The PDK used here is IHP SG13G2 with a modified .lib file: the timing, capacitance and power values were changed, while the .lef, .gds and wire RC files are unchanged. All results below are for the modified .lib, and differ from what the original PDK gives.

### src/rtl/lsu_pkg.sv
// Shared types and helpers for the load/store unit.
package lsu_pkg;

  typedef enum logic [1:0] {
    MEM_BYTE = 2'b00,
    MEM_HALF = 2'b01,
    MEM_WORD = 2'b10
  } mem_size_e;

  typedef enum logic [1:0] {
    IDLE = 2'b00,
    ACC0 = 2'b01,
    ACC1 = 2'b10
  } lsu_state_e;

  localparam int DATA_W = 32;

  // Unshifted byte-lane mask; the reserved size yields no lanes.
  function automatic logic [7:0] size_mask(input logic [1:0] size);
    case (size)
      MEM_BYTE: size_mask = 8'h01;
      MEM_HALF: size_mask = 8'h03;
      MEM_WORD: size_mask = 8'h0F;
      default:  size_mask = 8'h00;
    endcase
  endfunction

endpackage

### src/rtl/lsu_if.sv
// Execute-side request/response and memory port B signals of the LSU.
interface lsu_if #(
  parameter int DEPTH = 10
);
  logic             req_valid_i;
  logic             req_ready_o;
  logic             req_we_i;
  logic [1:0]       req_size_i;
  logic             req_unsigned_i;
  logic [31:0]      req_addr_i;
  logic [31:0]      req_wdata_i;
  logic             rsp_valid_o;
  logic [31:0]      rsp_rdata_o;
  logic             rsp_err_o;
  logic             mem_en_o;
  logic [DEPTH-1:0] mem_addr_o;
  logic [3:0]       mem_wsel_byte_o;
  logic [31:0]      mem_wdata_o;
  logic [31:0]      mem_rdata_i;

  modport slave (
    input  req_valid_i, req_we_i, req_size_i, req_unsigned_i, req_addr_i, req_wdata_i,
    input  mem_rdata_i,
    output req_ready_o, rsp_valid_o, rsp_rdata_o, rsp_err_o,
    output mem_en_o, mem_addr_o, mem_wsel_byte_o, mem_wdata_o
  );

  modport master (
    output req_valid_i, req_we_i, req_size_i, req_unsigned_i, req_addr_i, req_wdata_i,
    output mem_rdata_i,
    input  req_ready_o, rsp_valid_o, rsp_rdata_o, rsp_err_o,
    input  mem_en_o, mem_addr_o, mem_wsel_byte_o, mem_wdata_o
  );
endinterface

### src/rtl/lsu_align.sv
// Combinational lane alignment: byte mask, store-data shift, load shift and extension.
module lsu_align
  import lsu_pkg::*;
(
  input  logic [1:0]  size_i,
  input  logic [1:0]  off_i,
  input  logic        uns_i,
  input  logic [31:0] wdata_i,
  input  logic [31:0] lo_word_i,
  input  logic [31:0] hi_word_i,
  output logic [7:0]  mask_o,
  output logic        split_o,
  output logic [31:0] wdata_lo_o,
  output logic [31:0] wdata_hi_o,
  output logic [31:0] rdata_o
);

  logic [4:0]  sh_amt;
  logic [63:0] wdata_sh;

  function automatic logic [31:0] extend(input logic [63:0] pair, input logic [4:0] sh,
                                         input logic [1:0] size, input logic uns);
    logic [31:0] raw;
    raw = 32'(pair >> sh);
    case (size)
      MEM_BYTE: extend = {{24{~uns & raw[7]}}, raw[7:0]};
      MEM_HALF: extend = {{16{~uns & raw[15]}}, raw[15:0]};
      MEM_WORD: extend = raw;
      default:  extend = 32'h0;
    endcase
  endfunction

  always_comb begin
    sh_amt     = {off_i, 3'b000};
    mask_o     = size_mask(size_i) << off_i;
    split_o    = |mask_o[7:4];
    wdata_sh   = {32'h0, wdata_i} << sh_amt;
    wdata_lo_o = wdata_sh[31:0];
    wdata_hi_o = wdata_sh[63:32];
    rdata_o    = extend({hi_word_i, lo_word_i}, sh_amt, size_i, uns_i);
  end

endmodule

### src/rtl/lsu.sv
// Load/store unit: one request per handshake, split into one or two word accesses.
module lsu
  import lsu_pkg::*;
#(
  parameter int DEPTH            = 10,
  parameter bit ALLOW_MISALIGNED = 1'b1
) (
  input  logic  clk_i,
  input  logic  rstn_i,
  lsu_if.slave  bus
);

  lsu_state_e       state_q, state_d;
  logic             rsp_valid_q, rsp_valid_d;
  logic             rsp_err_q, rsp_err_d;
  logic [31:0]      rsp_rdata_q, rsp_rdata_d;

  logic             we_q, we_d;
  logic [1:0]       size_q, size_d;
  logic             uns_q, uns_d;
  logic [1:0]       off_q, off_d;
  logic [DEPTH-1:0] widx_q, widx_d;
  logic [31:0]      wdata_q, wdata_d;
  logic [31:0]      word0_q, word0_d;

  logic             mem_en;
  logic [DEPTH-1:0] mem_addr;
  logic [3:0]       mem_wsel;
  logic [31:0]      mem_wdata;
  logic [31:0]      lo_word, hi_word;
  logic [7:0]       mask;
  logic             split, acc_err;
  logic [31:0]      wdata_lo, wdata_hi, ext_rdata;

  lsu_align u_align (
    .size_i     (size_q),
    .off_i      (off_q),
    .uns_i      (uns_q),
    .wdata_i    (wdata_q),
    .lo_word_i  (lo_word),
    .hi_word_i  (hi_word),
    .mask_o     (mask),
    .split_o    (split),
    .wdata_lo_o (wdata_lo),
    .wdata_hi_o (wdata_hi),
    .rdata_o    (ext_rdata)
  );

  assign acc_err = (size_q == 2'b11) || (split && !ALLOW_MISALIGNED);

  always_comb begin
    state_d     = state_q;
    rsp_valid_d = 1'b0;
    rsp_err_d   = rsp_err_q;
    rsp_rdata_d = rsp_rdata_q;
    we_d        = we_q;
    size_d      = size_q;
    uns_d       = uns_q;
    off_d       = off_q;
    widx_d      = widx_q;
    wdata_d     = wdata_q;
    word0_d     = word0_q;
    mem_en      = 1'b0;
    mem_addr    = '0;
    mem_wsel    = 4'h0;
    mem_wdata   = 32'h0;
    lo_word     = word0_q;
    hi_word     = 32'h0;
    case (state_q)
      IDLE: begin
        if (bus.req_valid_i) begin
          we_d    = bus.req_we_i;
          size_d  = bus.req_size_i;
          uns_d   = bus.req_unsigned_i;
          off_d   = bus.req_addr_i[1:0];
          widx_d  = bus.req_addr_i[DEPTH+1:2];
          wdata_d = bus.req_wdata_i;
          state_d = ACC0;
        end
      end
      ACC0: begin
        lo_word = bus.mem_rdata_i;
        if (acc_err) begin
          state_d     = IDLE;
          rsp_valid_d = 1'b1;
          rsp_err_d   = 1'b1;
          rsp_rdata_d = 32'h0;
        end else begin
          mem_en    = 1'b1;
          mem_addr  = widx_q;
          mem_wsel  = we_q ? mask[3:0] : 4'h0;
          mem_wdata = wdata_lo;
          word0_d   = bus.mem_rdata_i;
          if (split && ALLOW_MISALIGNED) begin
            state_d = ACC1;
          end else begin
            state_d     = IDLE;
            rsp_valid_d = 1'b1;
            rsp_err_d   = 1'b0;
            rsp_rdata_d = we_q ? 32'h0 : ext_rdata;
          end
        end
      end
      ACC1: begin
        // Second word wraps modulo the memory depth.
        hi_word     = bus.mem_rdata_i;
        mem_en      = 1'b1;
        mem_addr    = widx_q + DEPTH'(1);
        mem_wsel    = we_q ? mask[7:4] : 4'h0;
        mem_wdata   = wdata_hi;
        state_d     = IDLE;
        rsp_valid_d = 1'b1;
        rsp_err_d   = 1'b0;
        rsp_rdata_d = we_q ? 32'h0 : ext_rdata;
      end
      default: state_d = IDLE;
    endcase
  end

  // Control and response registers
  always_ff @(posedge clk_i or negedge rstn_i) begin
    if (!rstn_i) begin
      state_q     <= IDLE;
      rsp_valid_q <= 1'b0;
      rsp_err_q   <= 1'b0;
      rsp_rdata_q <= 32'h0;
    end else begin
      state_q     <= state_d;
      rsp_valid_q <= rsp_valid_d;
      rsp_err_q   <= rsp_err_d;
      rsp_rdata_q <= rsp_rdata_d;
    end
  end

  // Request and first-word datapath registers
  always_ff @(posedge clk_i) begin
    we_q    <= we_d;
    size_q  <= size_d;
    uns_q   <= uns_d;
    off_q   <= off_d;
    widx_q  <= widx_d;
    wdata_q <= wdata_d;
    word0_q <= word0_d;
  end

  assign bus.req_ready_o     = (state_q == IDLE);
  assign bus.rsp_valid_o     = rsp_valid_q;
  assign bus.rsp_err_o       = rsp_err_q;
  assign bus.rsp_rdata_o     = rsp_rdata_q;
  assign bus.mem_en_o        = mem_en;
  assign bus.mem_addr_o      = mem_addr;
  assign bus.mem_wsel_byte_o = mem_wsel;
  assign bus.mem_wdata_o     = mem_wdata;

endmodule

### src/flat_wrapper.sv
// flat-port wrapper written by rule: the top's interface ports become plain ports
module lsu_flat import lsu_pkg::*;
#(
  parameter int DEPTH            = 10,
  parameter bit ALLOW_MISALIGNED = 1'b1
)
  (clk_i, rstn_i, bus_req_valid_i, bus_req_we_i, bus_req_size_i, bus_req_unsigned_i, bus_req_addr_i, bus_req_wdata_i, bus_mem_rdata_i, bus_req_ready_o, bus_rsp_valid_o, bus_rsp_rdata_o, bus_rsp_err_o, bus_mem_en_o, bus_mem_addr_o, bus_mem_wsel_byte_o, bus_mem_wdata_o);
  lsu_if #(.DEPTH(DEPTH)) bus_i ();
  input  logic clk_i;
  input  logic rstn_i;
  input wire logic [$bits(bus_i.req_valid_i)-1:0] bus_req_valid_i;
  input wire logic [$bits(bus_i.req_we_i)-1:0] bus_req_we_i;
  input wire logic [$bits(bus_i.req_size_i)-1:0] bus_req_size_i;
  input wire logic [$bits(bus_i.req_unsigned_i)-1:0] bus_req_unsigned_i;
  input wire logic [$bits(bus_i.req_addr_i)-1:0] bus_req_addr_i;
  input wire logic [$bits(bus_i.req_wdata_i)-1:0] bus_req_wdata_i;
  input wire logic [$bits(bus_i.mem_rdata_i)-1:0] bus_mem_rdata_i;
  output wire logic [$bits(bus_i.req_ready_o)-1:0] bus_req_ready_o;
  output wire logic [$bits(bus_i.rsp_valid_o)-1:0] bus_rsp_valid_o;
  output wire logic [$bits(bus_i.rsp_rdata_o)-1:0] bus_rsp_rdata_o;
  output wire logic [$bits(bus_i.rsp_err_o)-1:0] bus_rsp_err_o;
  output wire logic [$bits(bus_i.mem_en_o)-1:0] bus_mem_en_o;
  output wire logic [$bits(bus_i.mem_addr_o)-1:0] bus_mem_addr_o;
  output wire logic [$bits(bus_i.mem_wsel_byte_o)-1:0] bus_mem_wsel_byte_o;
  output wire logic [$bits(bus_i.mem_wdata_o)-1:0] bus_mem_wdata_o;
  assign bus_i.req_valid_i = bus_req_valid_i;
  assign bus_i.req_we_i = bus_req_we_i;
  assign bus_i.req_size_i = bus_req_size_i;
  assign bus_i.req_unsigned_i = bus_req_unsigned_i;
  assign bus_i.req_addr_i = bus_req_addr_i;
  assign bus_i.req_wdata_i = bus_req_wdata_i;
  assign bus_i.mem_rdata_i = bus_mem_rdata_i;
  assign bus_req_ready_o = bus_i.req_ready_o;
  assign bus_rsp_valid_o = bus_i.rsp_valid_o;
  assign bus_rsp_rdata_o = bus_i.rsp_rdata_o;
  assign bus_rsp_err_o = bus_i.rsp_err_o;
  assign bus_mem_en_o = bus_i.mem_en_o;
  assign bus_mem_addr_o = bus_i.mem_addr_o;
  assign bus_mem_wsel_byte_o = bus_i.mem_wsel_byte_o;
  assign bus_mem_wdata_o = bus_i.mem_wdata_o;
  lsu #(.DEPTH(DEPTH), .ALLOW_MISALIGNED(ALLOW_MISALIGNED)) u_core (.clk_i(clk_i), .rstn_i(rstn_i), .bus(bus_i));
endmodule
### config.mk
export PLATFORM = ihp-sg13g2
export DESIGN_NAME = lsu_flat
export DESIGN_NICKNAME = d
export VERILOG_FILES = /design/src/rtl/lsu_pkg.sv /design/src/rtl/lsu_if.sv /design/src/rtl/lsu_align.sv /design/src/rtl/lsu.sv /design/src/flat_wrapper.sv
export SDC_FILE = /design/constraint.sdc
export NUM_CORES = 1
export LEC_CHECK = 0
export ABC_AREA = 1
export BUFFER_PORTS_ARGS = -buffer_cell sg13g2_buf_1
export CAP_MARGIN = 5
export CORE_AREA = 18 18 271 148
export CTS_CLUSTER_SIZE = 6
export DETAILED_ROUTE_END_ITERATION = 8
export DIE_AREA = 0 0 289 166
export GPL_ROUTABILITY_DRIVEN = 1
export HOLD_SLACK_MARGIN = 0.02
export LIB_FILES = /design/modified/sg13g2_stdcell_typ_1p20V_25C.lib
export PLACE_DENSITY = 0.75
export REMOVE_ABC_BUFFERS = 1
export SLEW_MARGIN = 10
export SYNTH_ARGS = -nofsm -noshare
export SYNTH_HDL_FRONTEND = slang
export SYNTH_SLANG_ARGS = --single-unit
### constraint.sdc
create_clock -name clk_i -period 1.3 [get_ports clk_i]
set_input_delay 0.195 -clock clk_i [delete_from_list [all_inputs] [get_ports clk_i]]
set_output_delay 0.195 -clock clk_i [all_outputs]
set_load 0.03 [all_outputs]
### ihp-sg13g2_excerpts/config.mk
# Excerpt of ihp-sg13g2/config.mk
# The design's config.mk overrides what is set with ?=.
export DONT_USE_CELLS += \
sg13g2_lgcp_1 \
sg13g2_sighold \
sg13g2_slgcp_1 \
sg13g2_dfrbp_2
export CORE_MARGIN ?= 17.5
export PLACE_DENSITY ?= 0.65
export MIN_ROUTING_LAYER    ?= Metal2
export MAX_ROUTING_LAYER    ?= Metal5
### ihp-sg13g2_excerpts/tech.lef
# Excerpt of ihp-sg13g2/lef/sg13g2_tech.lef
LAYER Metal2
  TYPE ROUTING ;
  DIRECTION VERTICAL ;
  PITCH 0.48 ;
  WIDTH 0.20 ;
END Metal2
LAYER Metal3
  TYPE ROUTING ;
  DIRECTION HORIZONTAL ;
  PITCH 0.42 ;
  WIDTH 0.20 ;
END Metal3
LAYER Metal4
  TYPE ROUTING ;
  DIRECTION VERTICAL ;
  PITCH 0.48 ;
  WIDTH 0.20 ;
END Metal4
LAYER Metal5
  TYPE ROUTING ;
  DIRECTION HORIZONTAL ;
  PITCH 0.42 ;
  WIDTH 0.20 ;
END Metal5
# Excerpt of ihp-sg13g2/lef/sg13g2_stdcell.lef
SITE CoreSite
  CLASS CORE ;
  SIZE 0.48 BY 3.78 ;
END CoreSite
### ihp-sg13g2_excerpts/setRC.tcl
# Excerpt of ihp-sg13g2/setRC.tcl
# Resistance in kohm and capacitance in pF, per um of wire. Final timing uses extracted values instead.
set_layer_rc -layer Metal2 -resistance 2.53519E-03 -capacitance 1.69121E-04
set_layer_rc -layer Metal3 -resistance 1.54329E-03 -capacitance 1.82832E-04
set_layer_rc -layer Metal4 -resistance 6.31424E-04 -capacitance 1.66454E-04
set_layer_rc -layer Metal5 -resistance 6.84051E-04 -capacitance 8.57431E-05
set_wire_rc -signal -resistance 2.07259E-03 -capacitance 1.73072E-04
set_wire_rc -clock -resistance 2.48603E-03 -capacitance 1.44812E-04
### ihp-sg13g2_excerpts/modified/cells.lib
/* modified .lib: these are not the original PDK's values */
/* An excerpt, not the whole library; the values are the modified ones that the flow read. It holds,
   for a selection of cell families, the type with the most total area after synthesis (run 1). Some
   cells of the worst setup path after synthesis (run 1) are included. Some of that path's arcs have
   their delay table, with only the index points near the path's slews and loads. Where several
   tables fit an arc's edges, the slowest sets its delay; tables that set no delay on this path are
   left out. The other tables are samples, cut to their first index points. Other cells, attributes
   and tables are omitted. */
/* /design/modified/sg13g2_stdcell_typ_1p20V_25C.lib (modified) */
library (sg13g2_stdcell_typ_1p20V_25C) {
  delay_model : table_lookup;
  capacitive_load_unit (1,pf);
  leakage_power_unit : "1pW";
  time_unit : "1ns";
  voltage_unit : "1V";
  nom_voltage : 1.2;
  power_lut_template (POWER_7x7ds1) {
    variable_1 : input_transition_time;
    variable_2 : total_output_net_capacitance;
  }
  lu_table_template (TIMING_DELAY_7x7ds1) {
    variable_1 : input_net_transition;
    variable_2 : total_output_net_capacitance;
  }
  power_lut_template (passive_POWER_7x1ds1) {
    variable_1 : input_transition_time;
  }
  cell (sg13g2_a21oi_1) {
    area : 9.072;
    cell_leakage_power : 307.943;
    pin (Y) {
      direction : "output";
      function : "!((A1*A2)+B1)";
      max_capacitance : 0.3;
      timing () {
        related_pin : "A1";
        timing_sense : negative_unate;
        timing_type : combinational;
        cell_rise (TIMING_DELAY_7x7ds1) {
          index_1 ("0.0186, 0.0966, 0.174");
          index_2 ("0.001, 0.0234");
          values ( \
            "0.0525394, 0.200147", \
            "0.0813655, 0.236501", \
            "0.097145, 0.267066" \
          );
        }
      }
    }
    pin (A1) {
      direction : "input";
      capacitance : 0.00204947;
    }
    pin (A2) {
      direction : "input";
      capacitance : 0.00207365;
    }
    pin (B1) {
      direction : "input";
      capacitance : 0.00195724;
    }
  }
  cell (sg13g2_and3_1) {
    area : 12.7008;
    cell_leakage_power : 285.991;
    pin (X) {
      direction : "output";
      function : "(A*B*C)";
      max_capacitance : 0.3;
      timing () {
        related_pin : "A";
        timing_sense : positive_unate;
        timing_type : combinational;
        cell_rise (TIMING_DELAY_7x7ds1) {
          index_1 ("0.0186, 0.0966, 0.174");
          index_2 ("0.001, 0.0234, 0.039");
          values ( \
            "0.0916984, 0.168818, 0.21366", \
            "0.124134, 0.201774, 0.24691", \
            "0.147746, 0.226952, 0.27211" \
          );
        }
      }
    }
    pin (A) {
      direction : "input";
      capacitance : 0.00180036;
    }
    pin (B) {
      direction : "input";
      capacitance : 0.00178523;
    }
    pin (C) {
      direction : "input";
      capacitance : 0.00179096;
    }
  }
  cell (sg13g2_buf_4) {
    area : 14.5152;
    pin (X) {
      direction : "output";
      function : "A";
      max_capacitance : 1.2;
      timing () {
        related_pin : "A";
        timing_sense : positive_unate;
        timing_type : combinational;
        cell_fall (TIMING_DELAY_7x7ds1) {
          index_1 ("0.0186, 0.0966, 0.174");
          index_2 ("0.001, 0.0936");
          values ( \
            "0.0949158, 0.192502", \
            "0.151765, 0.250884", \
            "0.189278, 0.291568" \
          );
        }
      }
    }
    pin (A) {
      direction : "input";
      capacitance : 0.00285066;
    }
  }
  cell (sg13g2_buf_8) {
    area : 23.5872;
    cell_leakage_power : 1828.7;
    pin (X) {
      direction : "output";
      function : "A";
      max_capacitance : 2.4;
    }
    pin (A) {
      direction : "input";
      capacitance : 0.00659565;
    }
  }
  cell (sg13g2_dfrbpq_1) {
    area : 48.9888;
    cell_leakage_power : 1082.29;
    pin (Q) {
      direction : "output";
      function : "IQ";
      max_capacitance : 0.3;
      timing () {
        related_pin : "CLK";
        timing_sense : non_unate;
        timing_type : rising_edge;
        cell_fall (TIMING_DELAY_7x7ds1) {
          index_1 ("0.0186, 0.0966");
          index_2 ("0.001, 0.0234, 0.039");
          values ( \
            "0.143485, 0.19448, 0.22667", \
            "0.178461, 0.229573, 0.261891" \
          );
        }
      }
    }
    pin (CLK) {
      direction : "input";
      capacitance : 0.00238192;
      internal_power () {
        rise_power (passive_POWER_7x1ds1) {
          index_1 ("0.0186, 0.0966, 0.174");
          values ( \
            "0.0218727, 0.0211078, 0.0211601" \
          );
        }
      }
    }
    pin (D) {
      direction : "input";
      capacitance : 0.00122087;
    }
    pin (RESET_B) {
      direction : "input";
      capacitance : 0.00437453;
    }
    ff (IQ,IQN) {
      clear : "RESET_B'";
      clocked_on : "CLK";
      next_state : "D";
    }
  }
  cell (sg13g2_inv_1) {
    area : 5.4432;
    cell_leakage_power : 131.677;
    pin (Y) {
      direction : "output";
      function : "!(A)";
      max_capacitance : 0.3;
      timing () {
        related_pin : "A";
        timing_sense : negative_unate;
        timing_type : combinational;
        cell_rise (TIMING_DELAY_7x7ds1) {
          index_1 ("0.0186, 0.0966, 0.174");
          index_2 ("0.001, 0.0234");
          values ( \
            "0.031464, 0.129892", \
            "0.0609451, 0.19489", \
            "0.0756727, 0.246376" \
          );
        }
      }
    }
    pin (A) {
      direction : "input";
      capacitance : 0.00240866;
    }
  }
  cell (sg13g2_mux2_1) {
    area : 18.144;
    cell_leakage_power : 379.362;
    pin (X) {
      direction : "output";
      function : "(!S*A0)+(S*A1)";
      max_capacitance : 0.3;
      timing () {
        related_pin : "S";
        timing_sense : negative_unate;
        timing_type : combinational;
        when : "(A0 * !A1)";
        cell_rise (TIMING_DELAY_7x7ds1) {
          index_1 ("0.0186, 0.0966");
          index_2 ("0.001, 0.0234, 0.039");
          values ( \
            "0.152542, 0.243941, 0.301603", \
            "0.196499, 0.288036, 0.345716" \
          );
        }
      }
    }
    pin (A0) {
      direction : "input";
      capacitance : 0.00208541;
    }
    pin (A1) {
      direction : "input";
      capacitance : 0.00216346;
    }
    pin (S) {
      direction : "input";
      capacitance : 0.00378773;
    }
  }
  cell (sg13g2_nand2_1) {
    area : 7.2576;
    cell_leakage_power : 174.678;
    pin (Y) {
      direction : "output";
      function : "!(A*B)";
      max_capacitance : 0.3;
      timing () {
        related_pin : "A";
        timing_sense : negative_unate;
        timing_type : combinational;
        cell_fall (TIMING_DELAY_7x7ds1) {
          index_1 ("0.3294, 0.6408");
          index_2 ("0.001, 0.0234, 0.039");
          values ( \
            "0.0708339, 0.218582, 0.287378", \
            "0.0920023, 0.288766, 0.376546" \
          );
        }
      }
      internal_power () {
        related_pin : "B";
        rise_power (POWER_7x7ds1) {
          index_1 ("0.0186, 0.0966, 0.174");
          index_2 ("0.001, 0.0234");
          values ( \
            "0.0025895, 0.00278536", \
            "0.00238699, 0.00260465", \
            "0.00254143, 0.00252279" \
          );
        }
      }
    }
    pin (A) {
      direction : "input";
      capacitance : 0.0026262;
    }
    pin (B) {
      direction : "input";
      capacitance : 0.00271009;
    }
  }
  cell (sg13g2_nor2_1) {
    area : 7.2576;
    cell_leakage_power : 161.701;
    pin (Y) {
      direction : "output";
      function : "!(A+B)";
      max_capacitance : 0.3;
      timing () {
        related_pin : "B";
        timing_sense : negative_unate;
        timing_type : combinational;
        cell_rise (TIMING_DELAY_7x7ds1) {
          index_1 ("0.0186, 0.0966");
          index_2 ("0.0234, 0.039");
          values ( \
            "0.261899, 0.402444", \
            "0.316973, 0.457674" \
          );
        }
      }
    }
    pin (A) {
      direction : "input";
      capacitance : 0.00249336;
    }
    pin (B) {
      direction : "input";
      capacitance : 0.00239363;
    }
  }
  cell (sg13g2_o21ai_1) {
    area : 9.072;
    cell_leakage_power : 181.095;
    pin (Y) {
      direction : "output";
      function : "!((A1+A2)*B1)";
      max_capacitance : 0.3;
      timing () {
        related_pin : "A1";
        timing_sense : negative_unate;
        timing_type : combinational;
        cell_rise (TIMING_DELAY_7x7ds1) {
          index_1 ("0.0186, 0.0966");
          index_2 ("0.001, 0.0234, 0.039");
          values ( \
            "0.0661731, 0.221391, 0.327674", \
            "0.0943948, 0.253472, 0.360035" \
          );
        }
      }
      internal_power () {
        related_pin : "B1";
        rise_power (POWER_7x7ds1) {
          index_1 ("0.0186, 0.0966");
          index_2 ("0.001, 0.0234, 0.039");
          values ( \
            "0.0025029, 0.00326191, 0.00325064", \
            "0.00227624, 0.00291308, 0.00297067" \
          );
        }
      }
    }
    pin (A1) {
      direction : "input";
      capacitance : 0.00300068;
    }
    pin (A2) {
      direction : "input";
      capacitance : 0.00297313;
    }
    pin (B1) {
      direction : "input";
      capacitance : 0.00285657;
    }
  }
  cell (sg13g2_tiehi) {
    area : 7.2576;
    cell_leakage_power : 111.487;
    pin (L_HI) {
      direction : "output";
      function : "1";
    }
  }
}
The following results are with the modified .lib, not the original.
Yosys cells after proc, flatten, opt, wreduce, memory -nomap -nowiden
Index checks and enable logic that the tools add are counted.

Output and inout port bits: 82. Logic and storage cells: 61. Input port bits: 103. Register bits: 116.

Bitwise operators: 4. Reductions and logical operators: 7. Muxes and demuxes: 28. Add/subtract/negate cells: 1. Eq/ne operators: 7. Shifts and indexed selects: 3.

Operators with widths (count): $mux 32 (6); $pmux 32 s2 (2); $pmux 32 s3 (1); $shl 32x5->64 (1); $shr 64x5->32 (1); $pmux 10 s2 (1); $mux 4 (3); $pmux 4 s3 (1); $add 10x1->10 const B (1); $mux 10 (1); $pmux 4 s2 (1); $shl 4x2->8 (1); $eq 2x2->1 const B (3); $mux 2 (3); $pmux 1 s2 (3); $reduce_and 2->1 (3); $mux 1 (5); $eq 2x1->1 const B (2); $logic_not 2->1 (2); $pmux 2 s2 (1); $reduce_or 4->1 (1); $ne 3x3->1 const B (1); $and 1x1->1 (2); $ne 2x2->1 const B (1); other kinds (2) (3).

Logic depth before layout (Yosys ltp)
Gate-level depths: netlist (run 1).

Depth after elaboration: 9. Depth in mapped cells: 13. Depth with buffers taken out: 12.

Hierarchy
Synthesis (run 1) repeated with hierarchy kept, for this count alone.

Cells, all modules: 1232. Area total of the unflattened synthesis: 15344.4 µm².

Modules (own cells, without submodules): lsu (cells an instance 722, sequential area each 5682.7 µm², area an instance 10853.7 µm², instances 1); lsu_align (cells an instance 510, sequential area each 0.0 µm², area an instance 4490.6 µm², instances 1).

Worst setup path before layout (run 1)
No wires, ideal clock.

Path kind: register -> register. From: register u_core.state_q[0]. To: register u_core.wdata_q[18]. Data arrival time: 1375 ps. Setup slack: -187 ps. Buffers on the path: 3. Setup time: 112 ps. Clock period less this slack: 1487 ps. Required time: 1188 ps. Cell stages (with the launch flop): 7. Path through: dfrbpq_1 buf_4 nor2_1 nand2_1 buf_4 buf_4 mux2_1.

Cells in the longest elaborated chain, start to end: 2.

Ends and longest elaborated chain: start: declaration (RTL line lsu.sv:13) `lsu_state_e state_q, state_d;`; start signal: assignment (RTL line lsu.sv:128) `state_q <= state_d;`; $logic_not 2->1; net bus_req_ready_o (RTL line flat_wrapper.sv:18) `output wire logic [$bits(bus_i.req_ready_o)-1:0] bus_req_ready_o;`; $reduce_and 2->1 (no line); end signal: assignment (RTL line lsu.sv:142) `wdata_q <= wdata_d;`; end: declaration (RTL line lsu.sv:23) `logic [31:0] wdata_q, wdata_d;`.

The timed path passes the listed nets, and every way through them passes these cells. A chain may end at the register's enable or synchronous reset.

Worst setup path in the final report (run 1)
From: register u_core.off_q[0]. To: output port bus_mem_wdata_o[5].

Cells in the longest elaborated chain, start to end: 3.

Ends and longest elaborated chain: start: declaration (RTL line lsu.sv:21) `logic [1:0] off_q, off_d;`; start signal: assignment (RTL line lsu.sv:140) `off_q <= off_d;`; $shl 32x5->64 (*) (RTL line lsu_align.sv:37) `wdata_sh = {32'h0, wdata_i} << sh_amt;`; $mux 32 (RTL line lsu.sv:83) `if (acc_err) begin`; $pmux 32 s2 (*) (RTL line lsu.sv:69) `case (state_q)`; end: declaration (RTL line flat_wrapper.sv:25) `output wire logic [$bits(bus_i.mem_wdata_o)-1:0] bus_mem_wdata_o;`.

Every way passes the cells marked *; elsewhere a longest branch is shown, timed or not.

Use of the excerpt's cells after synthesis (run 1)
Instances and area: dfrbpq_1 (count 116, area of all instances 5682.7 µm²); nand2_1 (count 340, area of all instances 2467.6 µm²); o21ai_1 (count 124, area of all instances 1124.9 µm²); mux2_1 (count 37, area of all instances 671.3 µm²); inv_1 (count 78, area of all instances 424.6 µm²); buf_8 (count 12, area of all instances 283.0 µm²); buf_4 (count 13, area of all instances 188.7 µm²); a21oi_1 (count 19, area of all instances 172.4 µm²); nor2_1 (count 4, area of all instances 29.0 µm²); and3_1 (count 1, area of all instances 12.7 µm²); tiehi (count 1, area of all instances 7.3 µm²); types not in the excerpt (14) (count 275, area of all instances 2547.4 µm²); all cells (count 1020, area of all instances 13611.6 µm²).

Worst setup path after synthesis (run 1), arc by arc
No wires, ideal clock.

Path kind: register -> register. Launch clock arrival: 0.0000 ns.

Arcs: dfrbpq_1 (timing arc CLK->Q, edge in and out rise->fall, slew at the input 0.0000 ns, fanout 3, load capacitance 0.0101 pF, cell delay 0.1558 ns); buf_4 (timing arc A->X, edge in and out fall->fall, slew at the input 0.0377 ns, fanout 10, load capacitance 0.0252 pF, cell delay 0.1344 ns); nor2_1 (timing arc B->Y, edge in and out fall->rise, slew at the input 0.0525 ns, fanout 2, load capacitance 0.0327 pF, cell delay 0.3693 ns); nand2_1 (timing arc A->Y, edge in and out rise->fall, slew at the input 0.4401 ns, fanout 2, load capacitance 0.0120 pF, cell delay 0.1594 ns); buf_4 (timing arc A->X, edge in and out fall->fall, slew at the input 0.1260 ns, fanout 10, load capacitance 0.0365 pF, cell delay 0.2045 ns); buf_4 (timing arc A->X, edge in and out fall->fall, slew at the input 0.0690 ns, fanout 10, load capacitance 0.0375 pF, cell delay 0.1706 ns); mux2_1 (timing arc S->X, edge in and out fall->rise, slew at the input 0.0672 ns, fanout 1, load capacitance 0.0012 pF, cell delay 0.1808 ns).

Data arrival time: 1.3747 ns. Required time: 1.1880 ns. Setup slack: -0.1867 ns.

The following results are with the modified .lib, not the original.
==> metrics, run 1 <==
outcome complete, but fails checks; violated checks max-fanout violations, negative setup slack; root buf cell buf_8; xor/xnor share of the synthesized area 0%; CORE AREA 32400 sq um; setup ws final -602 ps; Yosys Warn Count 1; max-fanout violation count 1; Ports 185; CTS buffer count 49; Initial Utilization a little over two fifths; Rows 34; diode count 0; Layout Cells excl Fill 1575; top cell family by delay on the critical path buffers and inverters; clock insertion delay at the later pin of the skew report between 500 and 600 ps; Finished Cell Area approximately 23000 sq um; Clock transition at path regs 40 ps; Mean Syn Cell Area 13.3 sq um; RSZ-0062 raised after global routing yes; synthesis-stage register bit count around 120; total power around 25 mW; FF-to-FF Start u_core.state_q[1]; Fmax 526 MHz; n_taps 0; Critical Path Max Stage Delay 260 ps; Final Critical Period around 1900 ps; largest net degree at the start of global routing 17; CTS tree built; multi-input logic area 6850 sq um; largest family of logic cells by synthesized area simple AND/OR/NAND/NOR gates; clock sinks 116; die width 289 microns; DRC viols 0; fin util 71.6%; Clk network pwr share 25.3%; CP Launch Point u_core.off_q[0]; register area around 5700 sq um; # fillers 1428; Initial DRC Count 584; Slew HR 86.8%; Vias per Instance 5.56; Slew Limit Fails 0; synthesized area about 14000 sq um; DP Wirelength 29.2 mm; Peak VDD IR between 20000 and 30000 uV; initial antenna violation count 0; I/O Buffers 164; Final Skew 10.4 ps; Routed WL 41.6 mm; crit-path max FO 8; post-synthesis mux area share between 4 and 5%; DR vias 8750; Arrival @ worst endpoint around 1700 ps; H-tree Lvls 5; Worst-Margin Slew 332 ps; GP Congestion about 0.53; DR WL/cell 26.4 microns; Synth Instances around 1000; Buf+Inv Stages, Crit Path 3; max_cap viols 0; largest buffer count on any clock path 3; first-pass detailed-route iteration total 4; Worst EP required 1110 ps; hold path startpoint bus_mem_rdata_i[13]; PwrDens about 1100 nW/um^2; share of layout cells above drive strength 1 ~24%; Slowest-stage cell, CP dfrbpq_2; Hold Fails Final Rpt 0; crit path capture type output port; ANT nets after route 0; critical-path cell list buf_8 > buf_1 > o21ai_1 > nand2_1 > nand3_1 > o21ai_1 > buf_8; grt ovf 0; final setup fails 118; die area 48000 sq um; GRT Total Usage 10.8%; Placed Instances 1403; worst hold path type input pin to flip-flop; Setup crit start kind flip-flop; vias in the first global route 8718; P_leak 1830 nW; Placed Area approximately 16000 sq um; Tcrit/Tclk final 146%; simple-gate portion of the synthesized area 32.2%; Die Ht 166 microns; switching fraction of total power between 15 and 20%; commonest non-fill, non-tap cell in the layout nand2_1; flop-to-flop setup slack -330 ps; combinational share of power 26.2%; # nets final 1668; first-pass GRT wire length 61.0 mm; complex-gate fraction of the synthesized area about a tenth; Setup CP Type flip-flop to output port; Internal Power 21.1 mW; Seq pwr share 48.5%; post-synth cell types 25; synthesis-to-layout area growth 70.6%; sequential share of the synthesized area 41.7%; most frequent cells in the layout nand2_1, buf_1, nand3_1, buf_8, o21ai_1; Switch Pwr 4.30 mW
-- power by group through the flow --
stage          combinational, mW  clock [mW]  sequential (mW)
2_1_floorplan               2.22           0             12.7
6_report                    6.67        6.42             12.3
3_5_place_dp                4.16           0             12.4
4_1_cts                     5.74        6.45             12.3
3_3_place_gp                4.09           0             12.4
5_1_grt                     7.05        6.67             12.4
-- synth_stat cells --
cell	n	area, sq um
a21oi_1	19	172
nand3_1	153	1390
nand2b_1	31	281
buf_8	12	283
dfrbpq_1	116	5680
o21ai_1	124	1120
a22oi_1	1	10.8
nand3b_1	6	76.2
nand4_1	6	65.3
inv_4	4	43.5
buf_1	21	152
inv_8	2	36.3
a21o_1	11	140
nor3_1	1	9.07
inv_2	10	72.6
nor2_1	4	29.0
and3_1	1	12.7
nor2_2	1	10.9
tiehi	1	7.26
nand2_2	4	43.5
mux2_1	37	671
buf_4	13	189
nand2_1	340	2470
inv_1	78	425
buf_2	24	218
-- flip-flops by register name, indices dropped and copies added (netlist names) --
signal and count:
u_core.bus.rsp_valid_o 1, u_core.size_q 2, u_core.state_q 2, u_core.uns_q 1, u_core.off_q 2, u_core.bus.rsp_rdata_o 32, u_core.word0_q 32, u_core.wdata_q 32
u_core.we_q 1, u_core.bus.rsp_err_o 1, u_core.widx_q 10
-- final cells by class --
class,count,area share (%)
clock buffers,49,6.48
clock inverters,12,0.281
inverters,94,2.91
multi-input cells,739,29.5
flip-flops and latches,116,24.5
tie cells,80,2.50
repair buffers,485,33.8
-- worst reg2reg max path, stage by stage (launching register included) --
cell	delay [ps]
dfrbpq_2	200
inv_8	40
nand2_2	70
inv_8	40
nand2_2	90
inv_8	90
buf_1	150
nand4_1	150
buf_2	210
nand3_1	80
inv_4	150
buf_8	180
nand2_2	40
nand2_2	40
-- metal layers --
layer / GRT usage [%] / vias up / wire length (microns)
Metal1: - / 4430 / -
Metal2: 26.0 / 3911 / 21600
Metal3: 17.8 / 400 / 18000
Metal4: 0.0810 / 9 / 1950
Metal5: 0.0565 / - / 111
-- timing repair --
item,4_1_cts,5_1_grt
setup buffers,24,20
gates resized for setup,342,188
hold buffers,79,0
pin swaps,40,24
endpoints found under the hold margin,79,0
setup endpoints to repair,148,154
-- per-stage QoR --
step | setup TNS [ps] | hold WS (ps) | worst slack [ps]
after detailed placement | -19290 | 248 | -259
after global placement | -15430 | 247 | -215
final | -35280 | 56.3 | -602
after global routing | -49120 | 50.9 | -734
after floorplan | -106610 | 240 | -1340
after CTS | -30940 | 23.6 | -572
-- final timing paths --
check,endpoint,cells past startpoint
setup / recovery,bus_mem_wdata_o[5],7
setup reg to reg,u_core.bus.rsp_rdata_o[26],13
min in group asynchronous,u_core.bus.rsp_rdata_o[4],2
hold reg to reg,u_core.bus.rsp_rdata_o[28],2
max in group asynchronous,u_core.state_q[0],3
hold / removal,u_core.word0_q[13],3
-- logic make-up after synthesis --
group | after synthesis
other | 1
AO/OA/AOI/OAI | 155
buffers and inverters | 164
multiplexers | 37
AND/OR/NAND/NOR | 547
flip-flops | 116
Note: power is estimated with default switching activity, not from simulation.
==> inputs of run 2 (changes only) <==
--- a/config.mk
+++ b/config.mk
@@ -8,14 +8,15 @@
 export ABC_AREA = 1
 export BUFFER_PORTS_ARGS = -buffer_cell sg13g2_buf_1
 export CAP_MARGIN = 5
-export CORE_AREA = 18 18 271 148
+export CORE_AREA = 18 18 255 140
 export CTS_CLUSTER_SIZE = 6
 export DETAILED_ROUTE_END_ITERATION = 8
-export DIE_AREA = 0 0 289 166
+export DIE_AREA = 0 0 273 158
 export GPL_ROUTABILITY_DRIVEN = 1
 export HOLD_SLACK_MARGIN = 0.02
 export LIB_FILES = /design/modified/sg13g2_stdcell_typ_1p20V_25C.lib
-export PLACE_DENSITY = 0.75
+export MAX_ROUTING_LAYER = Metal4
+export PLACE_DENSITY = 0.83
 export REMOVE_ABC_BUFFERS = 1
 export SLEW_MARGIN = 10
 export SYNTH_ARGS = -nofsm -noshare
The following results are with the modified .lib, not the original.
==> run 2 against run 1 <==
- the flow still finishes with violations (max-fanout violations, negative setup slack)
- largest cell class is now multi-input gates
- setup slack got worse by 39 ps
- register-to-register slack got worse by 70 ps
- count of clock-buffer cells in the layout unchanged
- largest power group unchanged
- critical path type unchanged
==> metrics, run 2 (same netlist as run 1, synthesis figures left out) <==
first-pass detailed-route iteration total 6; Setup crit start kind flip-flop; crit-path max FO 7; Initial Utilization about 48%; Switch Pwr 4.42 mW; commonest non-fill, non-tap cell in the layout nand2_1; Peak VDD IR ~29000 uV; Finished Cell Area 21800 sq um; combinational share of power between 20% and 30%; Worst-Margin Slew 391 ps; max layer used Metal4; max-fanout violation count 1; vias in the first global route 8919; Vias per Instance around 6; Placed Area 16100 sq um; Tcrit/Tclk final 149%; DR vias between 9000 and 10000; setup TNS -34470 ps; synthesis-to-layout area growth 59.9%; DP Wirelength roughly 29 mm; outcome complete, but fails checks; Slew Limit Fails 0; grt ovf 0; Rows 32; fin util 76.0%; GP Congestion 0.654; CTS tree built; Min Hold Slack 65.6 ps; # nets final 1652; pre-CTS WS -210 ps; largest buffer count on any clock path 3; CTS buffer count 49; WL Metal4 4.98 mm; worst hold path type input pin to flip-flop; Layout Cells excl Fill roughly 1600; Arrival @ worst endpoint 1750 ps; clock sinks roughly 120; Die Ht around 160 microns; Clock transition at path regs 40 ps; PwrDens 1140 nW/um^2; root buf cell buf_8; clock insertion delay at the later pin of the skew report ~550 ps; initial antenna violation count 0; Internal Power 20.5 mW; H-tree Lvls 5; n_taps 0; total power 24.9 mW; Hold Fails Final Rpt 0; final setup fails 92; share of layout cells above drive strength 1 19.3%; Placed Instances 1391; Final Critical Period 1940 ps; first-pass GRT wire length 61.2 mm; Seq pwr share 49.6%; ANT nets after route 0; CORE AREA 28600 sq um; Clk network pwr share 26.1%; DRC viols 0; crit path capture type output port; diode count 0; die width ~270 microns; setup ws final -642 ps; Slew HR 84.4%; Worst EP required between 1000 and 1500 ps; # fillers between 1000 and 1500; P_leak 1470 nW; switching fraction of total power 17.8%; Final Skew 11.2 ps; I/O Buffers 164; Fmax 515 MHz; RSZ-0062 raised after global routing yes; Setup CP Type flip-flop to output port; most frequent cells in the layout nand2_1, buf_1, nand3_1, o21ai_1, buf_8; DR WL Metal3 18.7 mm; die area 43100 sq um; max_cap viols 0; Ports 185; GRT Total Usage approximately 17%; DR WL/cell between 20 and 30 microns; violated checks max-fanout violations, negative setup slack; Initial DRC Count 1161; Routed WL 45.0 mm; largest net degree at the start of global routing 17; WL Metal2 21.3 mm
==> run 2: changes by cell type in the layout (fill, tap and decap cells not counted), moves of 3 or more <==
cell     before  now
buf_1       207  224
buf_16       62   40
buf_2        41   46
buf_4         5    9
buf_8       140  120
inv_1        77   80
nand2_1     252  296
nand2_2      92   48
==> run 2: cell type report <==
cell class | instances | area, sq um | area share, %
Timing Repair Buffer | 469 | 6600 | 30.3
Tie cell | 80 | 581 | 2.67
Clock buffer | 49 | 1500 | 6.91
Inverter | 94 | 635 | 2.92
Sequential cell | 116 | 5690 | 26.2
Multi-Input combinational cell | 739 | 6680 | 30.7
Clock inverter | 12 | 65.3 | 0.300
==> run 2: worst paths after layout <==
| path | from | endpoint | slack, ps | depth (start not counted) |
|---|---|---|---|---|
| max in group asynchronous | rstn_i | u_core.bus.rsp_rdata_o[22] | 830 | 3 |
| setup / recovery | u_core.off_q[0] | bus_mem_wdata_o[0] | -640 | 6 |
| hold / removal | bus_mem_rdata_i[8] | u_core.word0_q[8] | 70 | 3 |
| hold reg to reg | u_core.bus.rsp_rdata_o[23] | u_core.bus.rsp_rdata_o[23] | 260 | 2 |
| setup reg to reg | u_core.size_q[1] | u_core.bus.rsp_rdata_o[26] | -400 | 14 |
| min in group asynchronous | rstn_i | u_core.state_q[1] | 120 | 2 |
==> run 2: layer usage <==
| metal | vias to the layer above | global-route usage, % |
|---|---|---|
| Metal1 | 4412 | - |
| Metal2 | 4217 | 29.5 |
| Metal3 | 708 | 19.4 |
| Metal4 | 0 | 1.08 |
| Metal5 | - | - |
==> run 2: repair_timing <==
action,CTS,global route
hold buffers,79,0
hold endpoints to repair,79,0
endpoints found under the setup margin,119,137
setup buffers,25,18
pin swaps,15,15
gates resized for setup,219,159
==> run 2: power groups by stage <==
stage / Combinational, mW / Clock [mW] / Sequential, mW
2_1_floorplan: 2.22 / 0 / 12.7
3_3_place_gp: 4.04 / 0 / 12.4
3_5_place_dp: 4.13 / 0 / 12.4
4_1_cts: 5.02 / 6.44 / 12.3
5_1_grt: 6.39 / 6.70 / 12.4
6_report: 6.05 / 6.49 / 12.3
==> run 2: worst max-delay path, cell delays in order, from the launching register on <==
cell and delay, ps:
dfrbpq_2 240, buf_16 170, buf_16 120, mux2_1 230, o21ai_1 120, o21ai_1 140, buf_8 190
==> inputs of run 3 (changes only) <==
--- a/config.mk
+++ b/config.mk
@@ -8,15 +8,17 @@
 export ABC_AREA = 1
 export BUFFER_PORTS_ARGS = -buffer_cell sg13g2_buf_1
 export CAP_MARGIN = 5
-export CORE_AREA = 18 18 255 140
+export CELL_PAD_IN_SITES_DETAIL_PLACEMENT = 0
+export CELL_PAD_IN_SITES_GLOBAL_PLACEMENT = 1
+export CORE_AREA = 18 18 287 156
 export CTS_CLUSTER_SIZE = 6
 export DETAILED_ROUTE_END_ITERATION = 8
-export DIE_AREA = 0 0 273 158
+export DIE_AREA = 0 0 305 174
 export GPL_ROUTABILITY_DRIVEN = 1
 export HOLD_SLACK_MARGIN = 0.02
 export LIB_FILES = /design/modified/sg13g2_stdcell_typ_1p20V_25C.lib
 export MAX_ROUTING_LAYER = Metal4
-export PLACE_DENSITY = 0.83
+export PLACE_DENSITY = 0.85
 export REMOVE_ABC_BUFFERS = 1
 export SLEW_MARGIN = 10
 export SYNTH_ARGS = -nofsm -noshare
The following results are with the modified .lib, not the original.
==> run 3 against run 2 <==
- the run still ends with max-fanout violations, negative setup slack unresolved
- non-clock buffer count rose by 22
- count of clock-buffer cells in the layout unchanged
- global-route usage down 3.5 points
- clock skew shrank 1.5 ps
- register-to-register slack better by 150 ps
- sequential share of layout area is 0.69 points lower
- largest cell class is now buffers
==> metrics, run 3 (same netlist as run 1, synthesis figures left out) <==
DP Wirelength 30.1 mm; Setup CP Type flip-flop to output port; Slew HR 83.0%; Tcrit/Tclk final 144%; CTS buffer count 49; crit path capture type output port; Clock transition at path regs 40 ps; die width 305 microns; Placed Instances between 1000 and 1500; Slowest-stage cell, CP buf_8; diode count 0; worst hold path type input pin to flip-flop; Metal2 usage 22.0%; share of layout cells above drive strength 1 20.5%; die area 53100 sq um; ANT nets after route 0; multi-input logic area just under 7000 sq um; grt peak-use layer Metal2; Vias per Instance approximately 5.4; critical-path cell list inv_8 > nand2_2 > inv_8 > nand2_2 > nor3_2 > buf_8 > nand2_1 > nand3_1 > buf_8; flop-to-flop setup slack -250 ps; largest net degree at the start of global routing 17; Metal4 Use GR 0.0973%; n_taps 0; crit-path max FO 8; DRC viols 0; clock insertion delay at the later pin of the skew report 550 ps; clock sinks between 100 and 150; Placed Area 16200 sq um; Initial Utilization 37.3%; Slew Limit Fails 0; max-fanout violation count 1; Hold Fails Final Rpt 0; P_leak 2310 nW; # fillers 1922; final setup fails 81; register area 5690 sq um; first-pass GRT wire length 60.4 mm; Setup crit start kind flip-flop; Routed WL 40.2 mm; Rows 36; synthesis-to-layout area growth 64.2%; hold path cells 3; Final Critical Period 1880 ps; Worst-Margin Slew 427 ps; R2R depth 13; Fmax around 530 MHz; FF-to-FF Start u_core.off_q[0]; outcome complete, but fails checks; GP Congestion approximately 0.64; Final Skew 9.63 ps; most frequent cells in the layout nand2_1, buf_1, nand3_1, buf_8, o21ai_1; largest buffer count on any clock path 3; root buf cell buf_8; DR WL/cell approximately 25 microns; DR vias 8462; Buf+Inv Stages, Crit Path 4; violated checks max-fanout violations, negative setup slack; # nets final 1674; PwrDens 1110 nW/um^2; Arrival @ worst endpoint 1680 ps; CTS tree built; Critical Path Max Stage Delay around 230 ps; I/O Buffers 164; H-tree Lvls 5; top cell family by delay on the critical path simple AND/OR/NAND/NOR gates; Layout Cells excl Fill 1581; GRT Total Usage approximately 13%; Ports 185; RSZ-0062 raised after global routing yes; initial antenna violation count 0; setup ws final -578 ps; first-pass detailed-route iteration total 5; Peak VDD IR approximately 38000 uV; GR Util Metal3 17.2%; commonest non-fill, non-tap cell in the layout nand2_1; vias in the first global route 8808; Hold EP u_core.word0_q[14]; Finished Cell Area 22300 sq um; grt ovf 0; Initial DRC Count 501; Worst EP required ~1100 ps; CORE AREA 36500 sq um; max_cap viols 0; fin util 61.2%; terminus of the critical flop-to-flop path u_core.bus.rsp_rdata_o[18]; hold path startpoint bus_mem_rdata_i[14]; Die Ht 174 microns
-- run 3: cell types whose count changed in the layout (fill, tap and decap cells not counted), sizes merged --
cell | before | now
buf | 439 | 461
-- run 3: power breakdown --
group | switching (mW) | total [mW] | internal [mW]
logic | 2.55 | 6.19 | 3.64
clock network | 1.31 | 6.43 | 5.11
registers | 0.336 | 12.3 | 12.0
-- run 3: routing by layer --
| layer | up-vias | routed length, microns |
|---|---|---|
| Metal4 | 0 | 1600 |
| Metal1 | 4454 | - |
| Metal2 | 3720 | 19700 |
| Metal5 | - | 0 |
| Metal3 | 288 | 18800 |
-- run 3: layout make-up --
cell class | instances | area share [%]
Timing Repair Buffer | 491 | 31.8
Multi-Input combinational cell | 739 | 30.1
Clock buffer | 49 | 6.73
Clock inverter | 12 | 0.292
Tie cell | 80 | 2.60
Sequential cell | 116 | 25.5
Inverter | 94 | 2.98
-- run 3: worst min-delay path: cells and delay by family --
family                 cells  cell delay, ps
buffers and inverters      2             300
AO/OA/AOI/OAI              1             100
-- run 3: worst max-delay path by stage --
| stage | from | endpoint | slack (ps) | depth (start not counted) |
|---|---|---|---|---|
| after CTS | u_core.state_q[1] | bus_mem_wdata_o[8] | -590 | 9 |
| after detailed placement | u_core.state_q[1] | bus_mem_wdata_o[17] | -260 | 9 |
| after floorplan | u_core.off_q[0] | u_core.bus.rsp_rdata_o[0] | -1340 | 7 |
| after global placement | u_core.state_q[1] | bus_mem_wdata_o[16] | -270 | 9 |
| final | u_core.state_q[1] | bus_mem_wdata_o[20] | -580 | 9 |
| after global routing | u_core.state_q[1] | bus_mem_wdata_o[20] | -720 | 9 |
-- run 3: what timing repair did --
item	CTS	global route
resized for setup	254	173
setup buffers	37	27
pin swaps	15	29
endpoints found under the hold margin	80	0
endpoints found under the setup margin	137	156
hold buffers	79	0
-- run 3: through the flow --
stage               power [mW]  setup WS (ps)  TNS [ps]  hold WS [ps]
floorplan                 14.9          -1340   -106610           240
global placement          16.5           -270    -15650           248
detailed placement        16.6           -259    -17870           249
CTS                       24.1           -595    -32780          21.3
global route              25.7           -718    -42680          69.4
finish                    24.9           -578    -30270          90.4
